==> config.mk <==
export PLATFORM = ihp-sg13g2
export DESIGN_NAME = m64282_seq_flat
export DESIGN_NICKNAME = d
export VERILOG_FILES = /design/src/rtl/m64282_seq_pkg.sv /design/src/rtl/m64282_seq_if.sv /design/src/rtl/m64282_seq_xck_gen.sv /design/src/rtl/m64282_seq.sv /design/src/flat_wrapper.sv
export SDC_FILE = /design/constraint.sdc
export NUM_CORES = 1
export LEC_CHECK = 0
export BUFFER_PORTS_ARGS = -buffer_cell sg13g2_buf_4
export CORE_MARGIN = 22
export CORE_UTILIZATION = 45
export CTS_CLUSTER_DIAMETER = 120
export DETAILED_ROUTE_END_ITERATION = 10
export GPL_TIMING_DRIVEN = 0
export PLACE_DENSITY_LB_ADDON = 0.08
export SKIP_LAST_GASP = 1
export SYNTH_ARGS = -nofsm -noshare
export SYNTH_HDL_FRONTEND = slang
export SYNTH_SLANG_ARGS = --single-unit
==> constraint.sdc <==
create_clock -name sys_clock -period 5.75 [get_ports sys_clock]
set_clock_uncertainty 0.1 [all_clocks]
set_input_delay 1.725 -clock sys_clock [delete_from_list [all_inputs] [get_ports sys_clock]]
set_output_delay 1.725 -clock sys_clock [all_outputs]
set_load 0.05 [all_outputs]
==> src/rtl/m64282_seq_pkg.sv <==
`timescale 1ns/1ps
`default_nettype none
// ============================================================================
// Module   : m64282_pkg
// Purpose  : Shared types and constants for the M64282FP capture sequencer.
//            State encoding, serial register frame geometry and a helper that
//            picks one bit of an address/data register frame, MSB first.
// Revision : 1.0 - initial release
// ============================================================================
package m64282_pkg;

    typedef enum logic [2:0] {
        IDLE    = 3'd0,
        RST     = 3'd1,
        LOAD    = 3'd2,
        START   = 3'd3,
        EXPOSE  = 3'd4,
        READOUT = 3'd5,
        DONE    = 3'd6
    } state_t;

    localparam int SER_BITS  = 11;  // 3 address bits + 8 data bits
    localparam int ADDR_BITS = 3;
    localparam int RST_XCK   = 2;   // XCK cycles with sensor RESET held low

    // Bit number idx (0 = first bit on the wire) of the frame {addr, data}.
    function automatic logic ser_bit(input logic [ADDR_BITS-1:0] addr,
                                     input logic [7:0]           data,
                                     input logic [3:0]           idx);
        logic [SER_BITS-1:0] w_word;
        w_word = {addr, data} << idx;
        return w_word[SER_BITS-1];
    endfunction

endpackage
`default_nettype wire

==> src/rtl/m64282_seq_if.sv <==
`timescale 1ns/1ps
`default_nettype none
// ============================================================================
// Module   : m64282_seq_if
// Purpose  : Host-side bundle of the capture sequencer: register image and
//            capture request in, busy/pixel stream/error flags out.
//            master = host / frame buffer side, slave = sequencer.
// Revision : 1.0 - initial release
// ============================================================================
interface m64282_seq_if #(
    parameter int NUM_REGS = 8,
    parameter int ADC_W    = 8
);
    logic [8*NUM_REGS-1:0] cfg_regs;
    logic                  cap_req;
    logic                  busy;
    logic                  pix_valid;
    logic [ADC_W-1:0]      pix_data;
    logic                  pix_last;
    logic                  err_timeout;
    logic                  err_short;

    modport master (
        output cfg_regs, cap_req,
        input  busy, pix_valid, pix_data, pix_last, err_timeout, err_short
    );

    modport slave (
        input  cfg_regs, cap_req,
        output busy, pix_valid, pix_data, pix_last, err_timeout, err_short
    );
endinterface
`default_nettype wire

==> src/rtl/m64282_seq_xck_gen.sv <==
`timescale 1ns/1ps
`default_nettype none
// ============================================================================
// Module   : m64282_xck_gen
// Purpose  : Sensor clock divider. Counts 0..XCK_DIV-1 and toggles XCK on
//            wrap; rise/fall strobes are high in the sys-clock cycle whose
//            closing edge moves XCK to 1/0.
// Ports    : clk, rst (async, active high), i_en (run), i_clr (sync clear,
//            forces XCK low), o_xck, o_rise_ev, o_fall_ev
// Revision : 1.0 - initial release
// ============================================================================
module m64282_xck_gen #(
    parameter int XCK_DIV = 4
) (
    input  wire logic clk,
    input  wire logic rst,
    input  wire logic i_en,
    input  wire logic i_clr,
    output logic      o_xck,
    output logic      o_rise_ev,
    output logic      o_fall_ev
);
    localparam int c_CNT_W = (XCK_DIV > 1) ? $clog2(XCK_DIV) : 1;

    logic [c_CNT_W-1:0] r_cnt;
    logic               r_xck;
    logic               w_wrap;

    assign w_wrap = i_en && !i_clr && (r_cnt == c_CNT_W'(XCK_DIV - 1));

    always_ff @(posedge clk or posedge rst) begin
        if (rst) begin
            r_cnt <= '0;
            r_xck <= 1'b0;
        end else if (i_clr) begin
            r_cnt <= '0;
            r_xck <= 1'b0;
        end else if (w_wrap) begin
            r_cnt <= '0;
            r_xck <= ~r_xck;
        end else if (i_en) begin
            r_cnt <= r_cnt + 1'b1;
        end
    end

    assign o_xck     = r_xck;
    assign o_rise_ev = w_wrap && !r_xck;
    assign o_fall_ev = w_wrap &&  r_xck;
endmodule
`default_nettype wire

==> src/rtl/m64282_seq.sv <==
`timescale 1ns/1ps
`default_nettype none
// ============================================================================
// Module   : m64282_seq
// Purpose  : Capture sequencer for the M64282FP sensor. Resets the sensor,
//            shifts the register image out serially, starts the exposure,
//            waits for READ and streams ADC samples as pixels.
// Ports    : sys_clock, reset (async, active high)
//            host        - m64282_seq_if.slave (cfg/cap_req/busy/pixels/errors)
//            sens_xck/sens_reset/sens_sin/sens_load/sens_start - sensor drive
//            sens_read, adc_data - sensor READ window and ADC sample
// Revision : 1.0 - initial release
// ============================================================================
module m64282_seq
    import m64282_pkg::*;
#(
    parameter int XCK_DIV     = 4,
    parameter int NUM_REGS    = 8,
    parameter int PIX_COUNT   = 16384,
    parameter int ADC_W       = 8,
    parameter int EXP_TIMEOUT = 65535
) (
    input  wire logic             sys_clock,
    input  wire logic             reset,
    m64282_seq_if.slave           host,
    output logic                  sens_xck,
    output logic                  sens_reset,
    output logic                  sens_sin,
    output logic                  sens_load,
    output logic                  sens_start,
    input  wire logic             sens_read,
    input  wire logic [ADC_W-1:0] adc_data
);
    localparam int c_IDX_W = (NUM_REGS > 1) ? $clog2(NUM_REGS) : 1;
    localparam int c_PIX_W = $clog2(PIX_COUNT + 1);

    state_t                r_state;
    logic [8*NUM_REGS-1:0] r_cfg;
    logic                  r_busy;
    logic                  r_sreset, r_sin, r_load, r_start;
    logic                  r_pix_valid, r_pix_last;
    logic [ADC_W-1:0]      r_pix_data;
    logic                  r_err_to, r_err_sh;
    logic [3:0]            r_bit_cnt;
    logic [c_IDX_W-1:0]    r_reg_idx;
    logic [15:0]           r_exp_cnt;
    logic [c_PIX_W-1:0]    r_pix_cnt;

    logic                  w_rise, w_fall, w_xck;
    logic [3:0]            w_next_bit;
    logic [c_IDX_W-1:0]    w_next_idx;
    logic [7:0]            w_cur_data, w_next_data;
    logic                  w_timeout;

    m64282_xck_gen #(.XCK_DIV(XCK_DIV)) u_xck (
        .clk       (sys_clock),
        .rst       (reset),
        .i_en      (r_state != IDLE),
        .i_clr     (r_state == DONE),
        .o_xck     (w_xck),
        .o_rise_ev (w_rise),
        .o_fall_ev (w_fall)
    );

    assign w_next_bit  = r_bit_cnt + 4'd1;
    assign w_next_idx  = r_reg_idx + 1'b1;
    assign w_cur_data  = r_cfg[8*r_reg_idx +: 8];
    assign w_next_data = r_cfg[8*w_next_idx +: 8];
    // READ is only looked at on XCK rise; while it is high a timeout is held
    // off so that the pending read still wins on the next rise.
    assign w_timeout   = (r_exp_cnt >= 16'(EXP_TIMEOUT - 1)) && !sens_read;

    always_ff @(posedge sys_clock or posedge reset) begin
        if (reset) begin
            r_state     <= IDLE;
            r_cfg       <= '0;
            r_busy      <= 1'b0;
            r_sreset    <= 1'b0;
            r_sin       <= 1'b0;
            r_load      <= 1'b0;
            r_start     <= 1'b0;
            r_pix_valid <= 1'b0;
            r_pix_last  <= 1'b0;
            r_pix_data  <= '0;
            r_err_to    <= 1'b0;
            r_err_sh    <= 1'b0;
            r_bit_cnt   <= '0;
            r_reg_idx   <= '0;
            r_exp_cnt   <= '0;
            r_pix_cnt   <= '0;
        end else begin
            r_pix_valid <= 1'b0;
            r_pix_last  <= 1'b0;
            case (r_state)
                IDLE: if (host.cap_req) begin
                    r_state   <= RST;
                    r_cfg     <= host.cfg_regs;
                    r_busy    <= 1'b1;
                    r_err_to  <= 1'b0;
                    r_err_sh  <= 1'b0;
                    r_sreset  <= 1'b0;
                    r_bit_cnt <= '0;
                end
                RST: if (w_fall) begin
                    if (r_bit_cnt == 4'(RST_XCK - 1)) begin
                        // Leaving reset also presents the first serial bit.
                        r_sreset  <= 1'b1;
                        r_state   <= LOAD;
                        r_bit_cnt <= '0;
                        r_reg_idx <= '0;
                        r_sin     <= ser_bit('0, r_cfg[7:0], 4'd0);
                        r_load    <= 1'b0;
                    end else begin
                        r_bit_cnt <= w_next_bit;
                    end
                end
                LOAD: if (w_fall) begin
                    if (r_bit_cnt == 4'(SER_BITS - 1)) begin
                        r_load    <= 1'b0;
                        r_bit_cnt <= '0;
                        if (r_reg_idx == c_IDX_W'(NUM_REGS - 1)) begin
                            r_state <= START;
                            r_sin   <= 1'b0;
                            r_start <= 1'b1;
                        end else begin
                            r_reg_idx <= w_next_idx;
                            r_sin     <= ser_bit(ADDR_BITS'(w_next_idx), w_next_data, 4'd0);
                        end
                    end else begin
                        r_bit_cnt <= w_next_bit;
                        r_sin     <= ser_bit(ADDR_BITS'(r_reg_idx), w_cur_data, w_next_bit);
                        r_load    <= (w_next_bit == 4'(SER_BITS - 1));
                    end
                end
                START: if (w_fall) begin
                    r_start   <= 1'b0;
                    r_exp_cnt <= '0;
                    r_state   <= EXPOSE;
                end
                EXPOSE: begin
                    if (w_rise && sens_read) begin
                        r_state   <= READOUT;
                        r_pix_cnt <= '0;
                    end else if (w_fall) begin
                        if (w_timeout) begin
                            r_err_to <= 1'b1;
                            r_state  <= DONE;
                        end else if (r_exp_cnt != 16'hFFFF) begin
                            r_exp_cnt <= r_exp_cnt + 16'd1;
                        end
                    end
                end
                READOUT: if (w_fall) begin
                    if (sens_read) begin
                        r_pix_valid <= 1'b1;
                        r_pix_data  <= adc_data;
                        if (r_pix_cnt == c_PIX_W'(PIX_COUNT - 1)) begin
                            r_pix_last <= 1'b1;
                            r_state    <= DONE;
                        end else begin
                            r_pix_cnt <= r_pix_cnt + 1'b1;
                        end
                    end else begin
                        r_err_sh <= 1'b1;
                        r_state  <= DONE;
                    end
                end
                DONE: begin
                    r_busy  <= 1'b0;
                    r_state <= IDLE;
                end
                default: r_state <= IDLE;
            endcase
        end
    end

    assign sens_xck         = w_xck;
    assign sens_reset       = r_sreset;
    assign sens_sin         = r_sin;
    assign sens_load        = r_load;
    assign sens_start       = r_start;
    assign host.busy        = r_busy;
    assign host.pix_valid   = r_pix_valid;
    assign host.pix_data    = r_pix_data;
    assign host.pix_last    = r_pix_last;
    assign host.err_timeout = r_err_to;
    assign host.err_short   = r_err_sh;
endmodule
`default_nettype wire
==> src/flat_wrapper.sv <==
// flat-port wrapper written by rule: the top's interface ports become plain ports
module m64282_seq_flat import m64282_pkg::*;
#(
    parameter int XCK_DIV     = 4,
    parameter int NUM_REGS    = 8,
    parameter int PIX_COUNT   = 16384,
    parameter int ADC_W       = 8,
    parameter int EXP_TIMEOUT = 65535
)
  (sys_clock, reset, sens_xck, sens_reset, sens_sin, sens_load, sens_start, sens_read, adc_data, host_cfg_regs, host_cap_req, host_busy, host_pix_valid, host_pix_data, host_pix_last, host_err_timeout, host_err_short);
  m64282_seq_if #(.NUM_REGS(NUM_REGS), .ADC_W(ADC_W)) host_i ();
  input  wire logic sys_clock;
  input  wire logic reset;
  output logic sens_xck;
  output logic sens_reset;
  output logic sens_sin;
  output logic sens_load;
  output logic sens_start;
  input  wire logic sens_read;
  input  wire logic [ADC_W-1:0] adc_data;
  input wire logic [$bits(host_i.cfg_regs)-1:0] host_cfg_regs;
  input wire logic [$bits(host_i.cap_req)-1:0] host_cap_req;
  output wire logic [$bits(host_i.busy)-1:0] host_busy;
  output wire logic [$bits(host_i.pix_valid)-1:0] host_pix_valid;
  output wire logic [$bits(host_i.pix_data)-1:0] host_pix_data;
  output wire logic [$bits(host_i.pix_last)-1:0] host_pix_last;
  output wire logic [$bits(host_i.err_timeout)-1:0] host_err_timeout;
  output wire logic [$bits(host_i.err_short)-1:0] host_err_short;
  assign host_i.cfg_regs = host_cfg_regs;
  assign host_i.cap_req = host_cap_req;
  assign host_busy = host_i.busy;
  assign host_pix_valid = host_i.pix_valid;
  assign host_pix_data = host_i.pix_data;
  assign host_pix_last = host_i.pix_last;
  assign host_err_timeout = host_i.err_timeout;
  assign host_err_short = host_i.err_short;
  m64282_seq #(.XCK_DIV(XCK_DIV), .NUM_REGS(NUM_REGS), .PIX_COUNT(PIX_COUNT), .ADC_W(ADC_W), .EXP_TIMEOUT(EXP_TIMEOUT)) u_core (.sys_clock(sys_clock), .reset(reset), .host(host_i), .sens_xck(sens_xck), .sens_reset(sens_reset), .sens_sin(sens_sin), .sens_load(sens_load), .sens_start(sens_start), .sens_read(sens_read), .adc_data(adc_data));
endmodule
==> results.cfg, run 1 <==
[status]
status = finished with violations
failed_checks = fanout limit

[power]
sw_frac_of_total_pct = 23.4
power.internal_mw = 2.91
seq_power_share_pct = 45.2
ir_drop_uv = 5450
power.leakage_nw = 777
p_switching_mw = 0.891
power_frac_clock_pct = 30.5
power_mw = 3.80
pwr-share-comb_pct = 24.3
p_per_area_nw_per_um2 = 253

[placed_design]
placed_area_um2 = 13500
port_buffers = 93
place_ws_ns = 2.42
place_inst = 772
place_hpwl_um = 19000
gp_congestion = 0.527

[cells_and_area]
fillers = 1347
num_antenna_cells = 0
area_growth_pct = 27.5
final_util_pct = 58.6
finalNetCount = 899
drive_gt1_share_pct = 21.6
instances_no_fill = 824
fin_area_um2 = 15000

[setup_path]
path_max_fanout = 8
cp-start-kind = input pin
cp-end-kind = flop
crit_type = in -> reg
worstPathArrival_ns = 3.04
critPathRequiredTime_ns = 5.90

[route]
totalWireLength_um = 24700
drc_errors = 0
drt_first_pass_iters = 4
first_iter_violations = 243
drt-wirelength-per-cell_um = 30.0
ant_nets = 0
vias_per_cell = 6.34
vias = 5221

[global_route]
antenna_found_initial = 0
grt_max_degree = 17
grt_pass1_vias = 5647
overflow = 0
grt_first_pass_wirelength_um = 38900
track_usage_pct = 8.08

[cts]
post-cts-setup-buffers = 0
root_buffer = buf_8
cts_inserted_buffers = 49
htree_levels = 5
cts_sinks = 125
cts_buffer_depth = 3
post_cts_resized = 0
worstSkewPairLatency_ns = 0.37
tritoncts = done
holdBufCountCts = 0
clkTransAtPathRegs_ns = 0.02

[yosys]
syn_nets = 705
yosys-top-cells-area = dfrbpq_1, mux2_1, o21ai_1
syn_area_per_cell_um2 = 18.7
ys_seq_area_share_pct = 52.0
ys_warn_count = 1
netlist_area_um2 = 11800
syn_inst = 629
synth-seq-cells = 125
yosysTopAreaCell = dfrbpq_1
synth_cell_type_count = 38
synth_flop_cell = dfrbpq_1
synth_top_area_share_pct = 52.0

[floorplanning]
core_um2 = 25600
ios = 94
die_x_um = 206
n_tap_cell = 0
dieArea_um2 = 42300
die_h_um = 206
start_util_pct = 46.0
placementRows = 42

[timing]
finalCriticalPeriod_ns = 2.89
layout_setup_ws_ns = 2.86
fin_crit_sh_pct = 50.3
drv_fanout = 1
relSlewSlack_pct = 85.7
setup_violations = 0
max_slew.worst_pin.slew_ns = 0.357
drv_slew = 0
rsz0062_at_grt = no
holdWs_ns = 0.180
fin_setup_tns_ns = 0
timing.final.hold_violations = 0
fmax_mhz = 346

[flow_run]
drv_cap = 0

[hold_path]
hold_class = reg -> reg
## Yosys cell counts (3+ instances only)
master,count
a21o_1,5
a21oi_1,32
a22oi_1,9
and2_1,14
and3_1,3
buf_1,18
buf_2,15
buf_4,4
buf_8,3
dfrbpq_1,125
inv_1,25
mux2_1,90
mux4_1,8
nand2_1,56
nand2_2,3
nand2b_1,13
nand3_1,20
nand3b_1,4
nand4_1,7
nor2_1,37
nor2_2,3
nor2b_1,9
nor3_1,25
nor4_1,7
o21ai_1,69
or2_1,4
or4_1,3
xnor2_1,4
## critical path, cell delays in order
cell     delay, ns
buf_4         0.07
nand3_1       0.05
buf_1         0.10
buf_2         0.12
buf_1         0.23
buf_1         0.22
buf_1         0.29
mux2_1        0.22
## cells in the final DEF, fill, tap and decap left out, types with 7 or more instances in the layout
cell type / count
nand4_1: 7
buf_2: 15
nor3_1: 25
dfrbpq_1: 125
a22oi_1: 9
buf_4: 97
nor2b_1: 9
buf_8: 36
and2_1: 14
buf_16: 17
nor2_1: 37
nand3_1: 20
mux2_1: 90
a21oi_1: 32
o21ai_1: 69
mux4_1: 8
inv_1: 28
nand2_1: 56
buf_1: 68
nand2b_1: 13
nor4_1: 7
## sequential cells by signal, indices dropped and copies added, names as in the netlist
name,flops
u_core.u_xck.r_cnt,2
u_core.sens_load,1
u_core.host.busy,1
u_core.r_pix_cnt,15
u_core.r_exp_cnt,16
u_core.host.pix_data,8
u_core.host.err_short,1
u_core.u_xck.o_xck,1
u_core.host.err_timeout,1
u_core.host.pix_valid,1
u_core.sens_sin,1
u_core.r_cfg,64
u_core.r_bit_cnt,4
u_core.sens_start,1
u_core.r_state,3
u_core.r_reg_idx,3
u_core.sens_reset,1
u_core.host.pix_last,1
## worst paths after layout
| kind | from | to | slack [ns] | depth (start not counted) |
|---|---|---|---|---|
| worst max-delay path | host_cap_req | u_core.r_cfg[4]$_DFFE_PP0P_ | 2.86 | 8 |
| worst min-delay path | u_core.r_pix_cnt[14]$_DFFE_PP0P_ | u_core.r_pix_cnt[14]$_DFFE_PP0P_ | 0.18 | 2 |
| worst max register to register | u_core.r_state[2]$_DFFE_PP0P_ | u_core.r_cfg[4]$_DFFE_PP0P_ | 3.66 | 10 |
| worst min register to register | u_core.r_pix_cnt[14]$_DFFE_PP0P_ | u_core.r_pix_cnt[14]$_DFFE_PP0P_ | 0.18 | 2 |
| max in group asynchronous | reset | u_core.r_cfg[53]$_DFFE_PP0P_ | 3.28 | 6 |
| min in group asynchronous | reset | u_core.r_cfg[44]$_DFFE_PP0P_ | 1.77 | 4 |
## cell type report
cell class / instances / area, um2 / share of cell area, %
repair buffers: 143 / 1710 / 11.4
plain buffers: 41 / 441 / 2.94
clock inverters: 3 / 16.3 / 0.109
inverters: 25 / 136 / 0.907
clock buffers: 49 / 1500 / 10.0
multi-input cells: 438 / 5070 / 33.8
flip-flops and latches: 125 / 6120 / 40.8
## power groups by stage
stage	Sequential (mW)	Clock [mW]	Combinational, mW
3_3_place_gp	1.73	0	0.885
4_1_cts	1.72	1.16	0.929
5_1_grt	1.74	1.21	1.01
6_report	1.72	1.16	0.925
3_5_place_dp	1.73	0	0.923
2_1_floorplan	1.75	0	0.628
## cells by family (layout without fill, tap and decap cells)
| kind of cell | count (synthesis) | in the layout | share of synthesized area (%) |
|---|---|---|---|
| AOI/OAI and AO/OA | 118 | 118 | 9.52 |
| xor gates and xnor gates | 5 | 5 | 0.616 |
| buffers and inverters | 66 | 261 | 4.90 |
| DFF | 125 | 125 | 52.0 |
| muxes | 98 | 98 | 16.5 |
| and+or+nand+nor | 217 | 217 | 16.5 |
## metal layers
layer   up-vias  track usage (%)  part of all wire (%)  routed length, um
Metal5        -                0                     0                  0
Metal4        0                0                   2.0                484
Metal1     2719                -                     -                  -
Metal3      100             13.8                    48              11800
Metal2     2402             19.1                    50              12500
Power figures use the tool's default switching activity.
==> run 2: changes to the inputs <==
==> constraint.sdc (replaced) <==
create_clock -name sys_clock -period 2.4 [get_ports sys_clock]
set_clock_uncertainty 0.1 [all_clocks]
set_input_delay 0.72 -clock sys_clock [delete_from_list [all_inputs] [get_ports sys_clock]]
set_output_delay 0.72 -clock sys_clock [all_outputs]
set_load 0.05 [all_outputs]
==> run 2 against run 1 <==
Against the previous run:
- the flow still finishes with violations (fanout limit)
- non-clock buffer count decreased by 2
- clock-buffer cell count unchanged
- register-to-register slack got worse by 3.3 ns
- first-iteration DRC count increased by 16%
==> results.cfg, run 2 (same netlist as run 1, synthesis figures left out) <==
[cells_and_area]
instances_no_fill = 822
layout_commonest_cell = dfrbpq_1
top_register = u_core.r_cfg
largest_register_ffs = 64
largestRegisters = u_core.r_cfg (64), u_core.r_exp_cnt (16), u_core.r_pix_cnt (15)
multi_input_area_um2 = 5070
finalNetCount = 897
area_growth_pct = 27.4
drive_gt1_share_pct = 21.8
fillers = 1331
final_util_pct = 58.6
layout_common_cells = dfrbpq_1, buf_4, mux2_1, o21ai_1, buf_1
num_antenna_cells = 0
register_area_um2 = 6120

[cts]
post-cts-setup-buffers = 0
cts_sinks = 125
tritoncts = done
holdBufCountCts = 0
root_buffer = buf_8
htree_levels = 5
post_cts_resized = 0
cts_buffer_depth = 3
cts_inserted_buffers = 49
worstSkewPairLatency_ns = 0.37
clkTransAtPathRegs_ns = 0.02

[route]
ant_nets = 0
dr_wl_metal4_um = 737
route.metal3.wl_um = 11700
vias = 5187
drt-wirelength-per-cell_um = 30.3
drc_errors = 0
routed.top_layer = Metal4
vias_per_cell = 6.31
wl_metal2_um = 12500
totalWireLength_um = 24900
drt_first_pass_iters = 4
first_iter_violations = 281

[placed_design]
place_inst = 770
gp_congestion = 0.536
port_buffers = 93
place_ws_ns = 0.147
place_hpwl_um = 19000

[floorplanning]
start_util_pct = 46.0
die_h_um = 206
n_tap_cell = 0
ios = 94
core_um2 = 25600
placementRows = 42
dieArea_um2 = 42300
die_x_um = 206

[timing]
finalCriticalPeriod_ns = 1.99
fin_setup_tns_ns = 0
relSlewSlack_pct = 84.9
fmax_mhz = 502
rsz0062_at_grt = no
drv_slew = 0
timing.final.hold_violations = 0
holdWs_ns = 0.174
layout_setup_ws_ns = 0.407
drv_fanout = 1
setup_violations = 0
max_slew.worst_pin.slew_ns = 0.378
fin_crit_sh_pct = 83.1

[setup_path]
cp-start-kind = flop
critPathRequiredTime_ns = 2.54
cp-end-kind = flop
worstPathArrival_ns = 2.13
crit_type = reg -> reg
path_max_fanout = 8

[power]
power.leakage_nw = 783
p_per_area_nw_per_um2 = 606
ir_drop_uv = 32100

[global_route]
overflow = 0
grt_max_degree = 17
antenna_found_initial = 0
grt_pass1_vias = 5648
grt_first_pass_wirelength_um = 39000
track_usage_pct = 8.07

[hold_path]
hold_class = reg -> reg

[status]
status = finished with violations
failed_checks = fanout limit

[flow_run]
drv_cap = 0
## run 2: metrics by stage
stage	cell area (um2)	power, mW
2_1_floorplan	11800	5.69
3_3_place_gp	13100	6.25
3_5_place_dp	13500	6.35
4_1_cts	15000	9.14
5_1_grt	15000	9.50
6_report	15000	9.09
## run 2: cell type report
| type | instances | area share, % |
|---|---|---|
| Sequential cell | 125 | 40.8 |
| Clock buffer | 49 | 10.0 |
| Inverter | 25 | 0.920 |
| Multi-Input combinational cell | 438 | 33.8 |
| Clock inverter | 3 | 0.109 |
| Buffer | 41 | 2.94 |
| Timing Repair Buffer | 141 | 11.3 |
## run 2: final timing paths
kind,startpoint,endpoint,depth (start not counted),slack [ns]
setup / recovery,u_core.r_reg_idx[2]$_DFFE_PP0P_,u_core.sens_sin$_DFFE_PP0P_,10,0.41
hold / removal,u_core.r_pix_cnt[14]$_DFFE_PP0P_,u_core.r_pix_cnt[14]$_DFFE_PP0P_,2,0.17
setup reg to reg,u_core.r_reg_idx[2]$_DFFE_PP0P_,u_core.sens_sin$_DFFE_PP0P_,10,0.41
hold reg to reg,u_core.r_pix_cnt[14]$_DFFE_PP0P_,u_core.r_pix_cnt[14]$_DFFE_PP0P_,2,0.17
max in group asynchronous,reset,u_core.host.err_timeout$_DFFE_PP0P_,6,0.77
min in group asynchronous,reset,u_core.sens_sin$_DFFE_PP0P_,3,0.61
## run 2: worst max-delay path: stages, from the launching register on
cell and delay (ns):
dfrbpq_1 0.16, buf_1 0.14, buf_2 0.13, buf_1 0.24
buf_2 0.17, buf_1 0.27, mux2_1 0.24, o21ai_1 0.13
o21ai_1 0.08, nor3_1 0.11, o21ai_1 0.09
## run 2: power by group
part / switching, mW / internal (mW)
clock network: 0.773 / 1.98
registers: 0.269 / 3.86
logic: 1.08 / 1.14
## run 2: per-layer routing
metal	track usage, %	vias to the layer above
Metal1	-	2713
Metal2	19.3	2379
Metal3	13.6	95
Metal4	0	0
Metal5	0	-
==> run 3: changes to the inputs <==
==> constraint.sdc (replaced) <==
create_clock -name sys_clock -period 1.7 [get_ports sys_clock]
set_clock_uncertainty 0.1 [all_clocks]
set_input_delay 0.51 -clock sys_clock [delete_from_list [all_inputs] [get_ports sys_clock]]
set_output_delay 0.51 -clock sys_clock [all_outputs]
set_load 0.05 [all_outputs]
==> run 3 against run 2 <==
Against the previous run:
- critical endpoint unchanged
- sequential cell count stayed put
- global-route usage hardly changed
- clock-buffer cell count stayed put
- the flow still finishes with violations (fanout limit)
- register-to-register slack worse by 0.35 ns
- cell area is 1.3% higher
==> results.cfg, run 3 (same netlist as run 1, synthesis figures left out) <==
[setup_path]
crit_path_max_incr_delay_ns = 0.25
cp_common_cell = buf_1
critPathSlowestCell = buf_1
path_max_fanout = 8
crit_path_cell_trace = buf_1 > buf_2 > buf_1 > mux2_1 > nor3_1 > nor4_1 > or3_1 > nand3_1 > o21ai_1
cp-end-kind = flop
worstPathArrival_ns = 1.78
critPathRequiredTime_ns = 1.83
crit_type = reg -> reg
cp-start-kind = flop

[global_route]
grt_max_degree = 17
use_metal4_pct = 0.0105
grt_first_pass_wirelength_um = 39000
track_usage_pct = 8.10
overflow = 0
grt_use_metal3_pct = 13.6
antenna_found_initial = 0
grt_busiest_layer = Metal2
grt_pass1_vias = 5576
metal2_usage_pct = 19.4

[cts]
cts_inserted_buffers = 49
root_buffer = buf_8
cts_buffer_depth = 3
htree_levels = 5
worstSkewPairLatency_ns = 0.37
clkTransAtPathRegs_ns = 0.02
holdBufCountCts = 0
cts_sinks = 125
tritoncts = done

[timing]
setup_violations = 0
fmax_mhz = 609
relSlewSlack_pct = 87.3
finalCriticalPeriod_ns = 1.64
holdWs_ns = 0.172
layout_setup_ws_ns = 0.0574
max_slew.worst_pin.slew_ns = 0.318
drv_fanout = 1
fin_crit_sh_pct = 96.6
rsz0062_at_grt = yes
timing.final.hold_violations = 0
drv_slew = 0

[power]
p_per_area_nw_per_um2 = 858
power_frac_clock_pct = 30.0
p_switching_mw = 3.07
power.leakage_nw = 771
sw_frac_of_total_pct = 23.6
power.internal_mw = 9.95
seq_power_share_pct = 44.7
power_mw = 13.0
pwr-share-comb_pct = 25.3
ir_drop_uv = 10700

[route]
first_iter_violations = 281
drt-wirelength-per-cell_um = 30.6
drc_errors = 0
vias = 5222
totalWireLength_um = 25500
vias_per_cell = 6.28
ant_nets = 0
drt_first_pass_iters = 4

[cells_and_area]
layout_commonest_cell = dfrbpq_1
largest_register_ffs = 64
num_antenna_cells = 0
area_growth_pct = 29.0
drive_gt1_share_pct = 24.3
layout_common_cells = dfrbpq_1, buf_4, mux2_1, o21ai_1, buf_1
largestRegisters = u_core.r_cfg (64), u_core.r_exp_cnt (16), u_core.r_pix_cnt (15)
finalNetCount = 907
top_register = u_core.r_cfg
instances_no_fill = 832

[floorplanning]
placementRows = 42
core_um2 = 25600
n_tap_cell = 0
die_x_um = 206
ios = 94
die_h_um = 206
start_util_pct = 46.0
dieArea_um2 = 42300

[placed_design]
place_ws_ns = -0.382
place_hpwl_um = 19300
port_buffers = 93
gp_congestion = 0.533
place_inst = 771

[hold_path]
hold_class = reg -> reg

[status]
status = finished with violations
failed_checks = fanout limit

[flow_run]
drv_cap = 0
run 3: per-layer routing:
| metal | routed length [um] | up-vias |
|---|---|---|
| Metal5 | 0 | - |
| Metal4 | 501 | 0 |
| Metal3 | 11900 | 83 |
| Metal2 | 13100 | 2409 |
| Metal1 | - | 2730 |
run 3: final timing paths:
check / startpoint / to / slack, ns / cells past startpoint
worst min-delay path: u_core.r_pix_cnt[14]$_DFFE_PP0P_ / u_core.r_pix_cnt[14]$_DFFE_PP0P_ / 0.17 / 2
worst min register to register: u_core.r_pix_cnt[14]$_DFFE_PP0P_ / u_core.r_pix_cnt[14]$_DFFE_PP0P_ / 0.17 / 2
min in group asynchronous: reset / u_core.r_cfg[50]$_DFFE_PP0P_ / 0.56 / 4
max in group asynchronous: reset / u_core.host.pix_data[2]$_DFFE_PP0P_ / 0.36 / 6
worst max-delay path: u_core.r_reg_idx[2]$_DFFE_PP0P_ / u_core.sens_sin$_DFFE_PP0P_ / 0.06 / 9
worst max register to register: u_core.r_reg_idx[2]$_DFFE_PP0P_ / u_core.sens_sin$_DFFE_PP0P_ / 0.06 / 9
run 3: layout make-up:
class | count | area [um2]
plain buffers | 40 | 441
clock buffers | 49 | 1500
clock inverters | 3 | 16.3
fillers | 1329 | 10400
inverters | 25 | 142
multi-input cells | 438 | 5100
flip-flops and latches | 125 | 6120
repair buffers | 152 | 1860
run 3: critical path: cells and delay by family, from the launching register on:
family	cells	cell delay, ns
and+or+nand+nor	4	0.44
DFF	1	0.16
buffers and inverters	3	0.51
AOI/OAI and AO/OA	1	0.10
muxes	1	0.19
run 3: what timing repair did:
item                                    CTS  global route
setup buffers                             3             7
cloned                                    0             0
resized for setup                        11            20
endpoints found under the setup margin   46            65
pin swaps                                 0             4
run 3: per-stage QoR:
step / utilization, % / area (um2) / TNS (ns)
floorplan: - / 11800 / 0
global placement: 51.3 / 13100 / -0.829
detailed placement: 52.7 / 13500 / -12.48
CTS: 58.8 / 15100 / -0.0575
global route: 59.3 / 15200 / -0.0671
finish: 59.3 / 15200 / 0
run 3: power by group through the flow:
stage,clock [mW],sequential (mW),combinational [mW]
finish,3.91,5.82,3.29
global route,4.09,5.90,3.57
CTS,3.94,5.83,3.22
detailed placement,0,5.85,3.13
global placement,0,5.83,2.99
floorplan,0,5.91,2.12
